`src/rtl/bus_collector.sv`:
```
// bus_collector: buffers each lane in its own FIFO and drains the lanes in strict round-robin order into one valid/ready stream.
// Optional feature macro BUS_COLLECTOR_STATS_EN adds the word_count_out / drop_count_out statistics ports.
module bus_collector #(
  parameter int NUM_INPUTS = 4,
  parameter int DATA_WIDTH = 6,
  parameter int DEPTH      = 2
) (
  input  logic                                  clk_in,
  input  logic                                  rst_in,
  input  logic [NUM_INPUTS-1:0]                 data_valid_in,
  input  logic [NUM_INPUTS-1:0][DATA_WIDTH-1:0] data_in,
  output logic [NUM_INPUTS-1:0]                 lane_ready_out,
  output logic [DATA_WIDTH-1:0]                 data_out,
  output logic                                  valid_out,
  input  logic                                  ready_in,
  output logic [$clog2(NUM_INPUTS)-1:0]         ix_out,
  output logic                                  overflow_out
`ifdef BUS_COLLECTOR_STATS_EN
  ,
  output logic [31:0]                           word_count_out,
  output logic [15:0]                           drop_count_out
`endif
);

  localparam int IW = $clog2(NUM_INPUTS);
  localparam int AW = $clog2(DEPTH);

  logic [DATA_WIDTH-1:0]       mem [NUM_INPUTS][DEPTH];
  logic [NUM_INPUTS-1:0][AW:0] wr_ptr;
  logic [NUM_INPUTS-1:0][AW:0] rd_ptr;
  logic [NUM_INPUTS-1:0][AW:0] wr_ptr_nxt;
  logic [NUM_INPUTS-1:0][AW:0] rd_ptr_nxt;
  logic [NUM_INPUTS-1:0]       push;
  logic [NUM_INPUTS-1:0]       pop;
  logic [NUM_INPUTS-1:0]       drop;
  logic [NUM_INPUTS-1:0]       lane_empty;
  logic [NUM_INPUTS-1:0]       lane_full_nxt;
  logic                        out_free;
  logic                        load;

  always_comb begin
    for (int i = 0; i < NUM_INPUTS; i++) begin
      lane_empty[i] = (wr_ptr[i] == rd_ptr[i]);
    end
  end

  // Acceptance uses only the registered ready, so a lane that pops this cycle
  // still refuses a write it flagged as full on the previous edge.
  always_comb begin
    out_free = !valid_out || ready_in;
    load     = out_free && !lane_empty[ix_out];
    push     = data_valid_in & lane_ready_out;
    drop     = data_valid_in & ~lane_ready_out;
    pop      = '0;
    if (load) pop[ix_out] = 1'b1;
    for (int i = 0; i < NUM_INPUTS; i++) begin
      wr_ptr_nxt[i]    = wr_ptr[i] + {{AW{1'b0}}, push[i]};
      rd_ptr_nxt[i]    = rd_ptr[i] + {{AW{1'b0}}, pop[i]};
      lane_full_nxt[i] = (wr_ptr_nxt[i][AW] != rd_ptr_nxt[i][AW]) &&
                         (wr_ptr_nxt[i][AW-1:0] == rd_ptr_nxt[i][AW-1:0]);
    end
  end

  always_ff @(posedge clk_in) begin
    for (int i = 0; i < NUM_INPUTS; i++) begin
      if (push[i]) mem[i][wr_ptr[i][AW-1:0]] <= data_in[i];
    end
  end

  always_ff @(posedge clk_in) begin
    if (rst_in) begin
      wr_ptr         <= '0;
      rd_ptr         <= '0;
      lane_ready_out <= '1;
      data_out       <= '0;
      valid_out      <= 1'b0;
      ix_out         <= '0;
      overflow_out   <= 1'b0;
    end else begin
      wr_ptr         <= wr_ptr_nxt;
      rd_ptr         <= rd_ptr_nxt;
      lane_ready_out <= ~lane_full_nxt;
      if (|drop) overflow_out <= 1'b1;
      if (load) begin
        data_out  <= mem[ix_out][rd_ptr[ix_out][AW-1:0]];
        valid_out <= 1'b1;
        ix_out    <= (ix_out == IW'(NUM_INPUTS - 1)) ? '0 : ix_out + IW'(1);
      end else if (ready_in) begin
        valid_out <= 1'b0;
      end
    end
  end

`ifdef BUS_COLLECTOR_STATS_EN
  logic [16:0] drop_sum;

  always_comb begin
    drop_sum = {1'b0, drop_count_out} + 17'($countones(drop));
  end

  always_ff @(posedge clk_in) begin
    if (rst_in) begin
      word_count_out <= '0;
      drop_count_out <= '0;
    end else begin
      if (valid_out && ready_in) word_count_out <= word_count_out + 32'd1;
      drop_count_out <= drop_sum[16] ? 16'hFFFF : drop_sum[15:0];
    end
  end
`endif

endmodule

```
`config.mk`:
```
export PLATFORM = asap7
export DESIGN_NAME = bus_collector
export DESIGN_NICKNAME = d
export VERILOG_FILES = /design/src/rtl/bus_collector.sv
export SDC_FILE = /design/constraint.sdc
export NUM_CORES = 1
export LEC_CHECK = 0
export BUFFER_PORTS_ARGS = -buffer_cell BUFx2_ASAP7_75t_R
export CELL_PAD_IN_SITES_DETAIL_PLACEMENT = 1
export CELL_PAD_IN_SITES_GLOBAL_PLACEMENT = 1
export CORE_MARGIN = 1.5
export CORE_UTILIZATION = 30
export CORNER = BC
export CTS_BUF_LIST = BUFx4_ASAP7_75t_R BUFx8_ASAP7_75t_R
export CTS_CLUSTER_SIZE = 24
export DETAILED_ROUTE_END_ITERATION = 16
export PLACE_DENSITY_LB_ADDON = 0.1
export SLEW_MARGIN = 15
export SYNTH_ARGS = -nofsm -noshare
export SYNTH_HDL_FRONTEND = slang
export SYNTH_SLANG_ARGS = --single-unit
```
`constraint.sdc`:
```
# times in ps, capacitances in fF
create_clock -name clk_in -period 210 [get_ports clk_in]
set_clock_uncertainty 5 [all_clocks]
set_input_delay 42 -clock clk_in [delete_from_list [all_inputs] [get_ports clk_in]]
set_output_delay 42 -clock clk_in [all_outputs]
set_load 1 [all_outputs]
```
==> results, run 1 <==
- The leading cell type in the layout, fill and taps excluded is DFFHQNx1_ASAP7_75t_R.
- The detail route stage leaves a number of antenna-violating nets equal to 0.
- 45 I/O pins were placed.
- Ranked by total cell area, the synthesized netlist is headed by DFFHQNx1_ASAP7_75t_R, AO21x1_ASAP7_75t_R, OA211x2_ASAP7_75t_R.
- The cell with the biggest individual delay on the critical path is OR4x2_ASAP7_75t_R.
- TritonCTS built the clock tree.
- The cell type group with the largest total delay on the critical path is simple AND/OR/NAND/NOR gates.
- The worst setup path is captured at a flop.
- The run finished, with violations left.
- The clock latency of the later-clocked register in the worst-skew pair is 48 ps.
- Hold is met by 3.55 ps.
- The number of slew-limit violations in the final report came to 0.
- The global-route usage over all layers is 5.48%.
- The number of synthesized register bits is 80.
- Counting the buffers created by CTS gives 9.
- The total via count in the routed design is 3931.
- The worst path uses 103% of the clock period.
- The antenna diode count is 0.
- IR analysis of the VDD net gives a maximum drop of 5500 uV.
- The endpoint required time on the critical path is 251 ps.
- In this run the cell area measured after placement is 65.7 sq um.
- Traced cell by cell, the critical path runs through XOR2x2 > OA211x2 > OR4x2 > BUFx3 > NAND2x1 > XNOR2x2 > OR3x1.
- STA puts the critical path data arrival time at 256 ps.
- Cells with a size suffix above 1 make up 42.0% of the layout.
- Clock tree synthesis selected as its root buffer the cell BUFx4_ASAP7_75t_R.
- The clock passes through at most 2 buffers.
- The maximum number of pins on one net before global-route repair is 25.
- In the layout the commonest cells are DFFHQNx1_ASAP7_75t_R, BUFx2_ASAP7_75t_R, AO21x1_ASAP7_75t_R, INVx1_ASAP7_75t_R, BUFx3_ASAP7_75t_R.
- Together, buffers and inverters on the worst path number 1.
- For this configuration, the core starts out at a cell density of 30.8%.
- The delay of the slowest cell on the worst path is 44 ps.
- The length in cells of the worst reg-to-reg path is 7.
- After detailed routing, the average wire length per cell comes to 1.91 um.
- The share of the Yosys chip area taken by registers is 40.6%.
- The congestion estimate from routability-driven global placement came to 0.549.
- The number of max-cap violations is 0.
- After detailed routing, the number of vias per cell comes to 6.09.
- The area enclosed by the die boundary is 283 sq um.
- The post-synthesis to final-layout area growth is 20.4%.
- The post-layout net count is 571.
- The power density normalized to cell area is 38400 mW/mm^2.
- For this run, the number of Yosys warnings is 1.
- Clock tree synthesis found a total of 80 sinks.
- Static timing analysis puts the maximum clock frequency at 4640 MHz.
- The checks that failed: setup timing.
- The distinct cell type count after synthesis is 29.
- After clock tree synthesis, the clock-pin slew on the worst setup and hold paths is 18 ps.
- After routing the design area is 69.2 sq um.
- Port buffering added 44 buffers.
- The startpoint class of the critical path is a flop.
- After the first detailed-routing iteration, the DRC count stood at 77.
- Counting instances, the worst hold path has a depth of 2.
- The gate count after technology mapping is 446.
- The first detailed-routing pass took 4 iterations.
- The number of H-tree branching levels is 3.
- The post-synthesis cell type with the largest combined area is DFFHQNx1_ASAP7_75t_R.
- The path class of the lowest-slack min-delay path is primary input to flop.
- The leakage power figure is 45.7 nW.
- The biggest fanout along the worst timing path is 8.
- Averaged over all synthesized cells, the footprint is 0.129 sq um.
- In this run the vertical extent of the chip is 16.8 um.
- The aggregate routed wire length is 1230 um.
- The number of global-route vias before repair came to 3904.
- The horizontal die dimension is 16.8 um.
- Setup repair after global routing could not meet its margin everywhere.
- For the pin with the worst max-slew slack, the measured transition is 88.4 ps.
- Detailed placement ended at an HPWL of 960 um.
- The total area inside the core boundary comes to 187 sq um.
- The total DRC errors in the routed layout is 0.
- The critical path class is flop to flop.
- The count of standard-cell rows is 50.
- The most used flip-flop cell after synthesis is DFFHQNx1_ASAP7_75t_R.
- The share of synthesized area in the top cell type comes to 40.6%.
- The depth of the critical timing path with buffers and inverters included is 7.
- The net count of the mapped netlist is 477.
- In the final timing run, aggregate negative setup slack is -45.4 ps.
- The hold violation total from the final report was 0.
- The first global-routing pass estimated 1960 um of wire.
- The total overflow left after global routing is 0.
- The minimum clock period is 215 ps.
- Setup violations remaining at the end of the flow were counted as 13.
- In this run the cell area of the synthesized design comes to 57.4 sq um.
- In the synthesized netlist the async set-or-reset flop fraction comes to 0%.
- Measured against its own limit, the worst slew margin works out to 72.4%.
- Once routing completed, OpenROAD measured the worst setup slack at -5.35 ps.
==> cell usage after synthesis (all sizes together) (6+ instances only) <==
master,count
OR3,18
OA21,10
XNOR2,17
INV,53
AND4,12
NAND3,6
AO21,57
XOR2,14
NOR2,32
AND3,14
DFFHQN,80
NAND2,39
OR4,7
OA211,35
BUF,29
AND2,16
==> path summary, 6_finish.rpt <==
kind / start / end / slack, ps
min: data_in[10] / mem[1][4] / 4
min reg2reg: mem[2][0] / mem[2][0] / 40
max: rd_ptr[3] / lane_ready_out[0] / -5
max reg2reg: rd_ptr[3] / lane_ready_out[0] / -5
==> state kept, by name, indices dropped and copies added (netlist names), named ones only <==
name,count
mem,48
rd_ptr,8
wr_ptr,8
data_out,6
lane_ready_out,4
ix_out,2
overflow_out,1
valid_out,1
==> cell type report <==
cell class	instances	area (sq um)
Clock buffer	14	1.65
Inverter	53	2.36
Clock inverter	2	0.146
Tap cell	100	2.92
Fill cell	1153	117
Sequential cell	80	23.3
Multi-Input combinational cell	284	29.5
Timing Repair Buffer	112	9.20
==> logic make-up (layout without fill, tap and decap cells) <==
| group | Yosys count | after routing | synth area share [%] |
|---|---|---|---|
| AND/OR/NAND/NOR | 145 | 145 | 23.5 |
| AO/OA/AOI/OAI | 108 | 108 | 19.0 |
| buffers and inverters | 82 | 181 | 8.20 |
| flip-flops | 80 | 80 | 40.6 |
| XOR/XNOR | 31 | 31 | 8.71 |
==> metal layers <==
metal / vias to the layer above / GRT usage (%) / wire (um)
M6: 0 / 0 / 0
M3: 92 / 11.1 / 613
M7: - / 0 / 0
M5: 0 / 1.75 / 45
M4: 31 / 2.00 / 49
M2: 2137 / 11.7 / 521
M1: 1671 / - / -
==> stage by stage <==
step           utilization [%]  cells  power, W  setup slack [ps]
2_1_floorplan                -    446   0.00202             -12.7
6_report                  37.1    645   0.00266             -5.35
4_1_cts                   36.6    635   0.00268             -5.31
5_1_grt                   37.1    645   0.00277             -10.6
3_5_place_dp              35.2    608   0.00227             -16.0
3_3_place_gp              35.2    608   0.00226             -12.4
==> power breakdown <==
group	switching, W	internal [W]	total (W)
logic	0.000557	0.000734	0.00129
registers	0.000109	0.000865	0.000974
clock network	0.000201	0.000193	0.000394
==> timing repair <==
| action | 4_1_cts | 5_1_grt |
|---|---|---|
| hold buffers | 7 | 10 |
| resized for setup | 2 | 2 |
| pin swaps | 2 | 5 |
| setup buffers | 4 | 0 |
| hold endpoints to repair | 13 | 14 |
| endpoints found under the setup margin | 17 | 17 |
Power figures use the tool's default switching activity.
==> inputs of run 2 (changes only) <==
CELL_PAD_IN_SITES_GLOBAL_PLACEMENT = 2   (was 1)
==> run 2 against run 1 <==
  * The flow still finishes with violations (setup timing)
  * Critical path type unchanged
  * Global-route usage barely moved
  * Critical endpoint is now lane_ready_out[2]
  * Via count rose by 0.84%
  * Sequential cell count did not move
  * Maximum frequency fell by 1.0%
==> results, run 2 (synthesis results as in run 1) <==
- The maximum count of clock buffers along a single path is 2.
- The H-tree generated during clock tree synthesis spans 3 levels.
- Measured along the x axis, the die boundary spans 16.8 um.
- The biggest fanout along the worst timing path is 7.
- The starting utilization of the core area is 30.8%.
- Counting tap cells, the placed design contains a total of 607 instances.
- Pin placement for this block handled 45 I/O pins.
- In the layout the commonest cells are DFFHQNx1_ASAP7_75t_R, BUFx2_ASAP7_75t_R, AO21x1_ASAP7_75t_R, INVx1_ASAP7_75t_R, BUFx3_ASAP7_75t_R.
- The final-layout fill cell count is 1130.
- Detailed routing placed a total of 55 um of wire on M4.
- The routed design uses 614 um of M3 wire.
- The area growth from synthesis to layout is 19.6%.
- Max-cap violations in this run came to 0.
- The data arrival time of the worst path is 259 ps.
- The critical path class is flop to flop.
- The hold violation total from the final report was 0.
- The tree is rooted in a BUFx4_ASAP7_75t_R.
- The path class of the lowest-slack min-delay path is primary input to flop.
- After detailed routing, the average wire length per cell comes to 1.93 um.
- In the final layout, the share of cells above drive strength 1 is 41.3%.
- The routed length on M2 is 523 um.
- VDD sags by at most 5900 uV.
- After clock tree synthesis, the clock-pin slew on the worst setup and hold paths is 19 ps.
- The final core area utilization is 36.8%.
- The total clock sinks is 80.
- Global routing consumed, over all layers together, 5.47% of the routing resources.
- The critical path capture point type is a flop.
- Dividing the detail-routed via count by the number of cells gives 6.17.
- The final reports fail on setup timing.
- Summing over every cut layer, the via total after detailed routing is 3964.
- The final HPWL from detailed placement is 966 um.
- The leakage power figure is 45.1 nW.
- The run finished, with violations left.
- For this block, the routed nets add up to 1240 um of wire.
- Setup violations remaining at the end of the flow were counted as 17.
- STA puts the critical path data required time at 252 ps.
- TritonCTS built the clock tree.
- The first-pass GRT wire length is 1950 um.
- After layout, the worst setup slack is -7.62 ps.
- For the finished layout, the period the worst path requires is 218 ps.
- For this run the aggregate overflow at the end of global routing stands at 0.
- The power consumption is 0.00264 W.
- The placement-stage cell area is 65.6 sq um.
- The die covers 283 sq um.
- The number of buffers added on ports is 44.
- Entering global routing, the biggest net connects 25 pins.
- The number of slew-limit violations in the final report is 0.
- STA classifies the critical path startpoint as a flop.
- The count of nets left with antenna violations once routing finished came out at 0.
- The non-filler instance count after layout is 642.
- After floorplanning, the core was sized to cover 187 sq um.
- The slew at the pin with the worst max-slew slack is 84.2 ps.
- The first routing iteration left 65 violations.
- The congestion estimate from routability-driven global placement came to 0.558.
- The leading cell type in the layout, fill and taps excluded is DFFHQNx1_ASAP7_75t_R.
- Setup repair after global routing could not meet its margin everywhere.
- The worst slew margin relative to its limit is 73.7%.
- For the worst-skew pair, the clock arrives at the later sink with an insertion delay of 48 ps.
- The number of flip-flops under the largest register name is 48.
- The height of the die is 16.8 um.
- The antenna diode count is 0.
- The count of TritonRoute iterations in the first routing pass is 3.
- For this run, the top clock speed supported by timing is 4600 MHz.
- After detailed routing, the number of remaining DRC violations is 0.
- The number of clock buffers added by TritonCTS is 9.
- The portion of the clock cycle consumed by the worst path in the final layout is 104%.
- The worst hold slack is 12.4 ps.
- The post-route standard cell area excluding fillers is 68.7 sq um.
- For this design the ratio of total power to cell area is 38500 mW/mm^2.
- The net count of the finished layout is 568.
- The number of global-route vias before repair is 3962.
- The count of standard-cell rows is 50.
==> run 2: changes by cell type in the layout (fill, tap and decap cells not counted), sizes merged <==
cell / change
BUF: -4
INV: +1
==> run 2: repair_timing <==
item / CTS / global route
setup buffers: 1 / 0
endpoints found under the hold margin: 12 / 17
setup endpoints to repair: 20 / 20
hold buffers: 6 / 12
pin swaps: 6 / 6
gates cloned: 0 / 0
resized for setup: 2 / 1
==> run 2: report_power, final <==
part	switching, W	leakage, nW	internal, W
clock	0.000201	1.26	0.000173
sequential	0.000110	12.5	0.000865
combinational	0.000555	31.3	0.000740
==> run 2: final timing paths <==
| path | start | end | slack, ps | cells after the start |
|---|---|---|---|---|
| max reg2reg | ix_out[0] | lane_ready_out[2] | -8 | 6 |
| min | data_in[13] | mem[2][7] | 12 | 3 |
| max | ix_out[0] | lane_ready_out[2] | -8 | 6 |
| min reg2reg | mem[2][10] | mem[2][10] | 40 | 2 |
==> run 2: layer usage <==
metal	global-route usage, %	up-vias	part of all wire, %
M1	-	1664	-
M2	11.5	2157	42
M3	11.1	99	50
M4	2.15	44	4.4
M5	1.78	0	3.7
M6	0	0	0
M7	0	-	0
==> run 2: metrics by stage <==
step / setup TNS (ps) / setup WS, ps
3_5_place_dp: -208 / -13.8
6_report: -84.0 / -7.62
5_1_grt: -174 / -11.7
4_1_cts: -52.8 / -6.11
2_1_floorplan: -148 / -12.7
3_3_place_gp: -151 / -11.2
==> run 2: critical path, cell delays in order, from the launching register on <==
cell and delay [ps]:
DFFHQNx2_ASAP7_75t_R 55, OA211x2_ASAP7_75t_R 35, OR4x2_ASAP7_75t_R 41, BUFx6f_ASAP7_75t_R 20
AND2x4_ASAP7_75t_R 18, AO32x1_ASAP7_75t_R 24, AO21x2_ASAP7_75t_R 17
==> run 2: cell type report <==
type	count	area (sq um)	area share [%]
clock buffer	13	1.47	2.14
sequential	80	23.3	34.0
timing repair buffer	109	8.98	13.1
clock inverter	3	0.190	0.276
multi-input combinational	284	29.5	42.9
tap	100	2.92	4.24
inverter	53	2.36	3.44
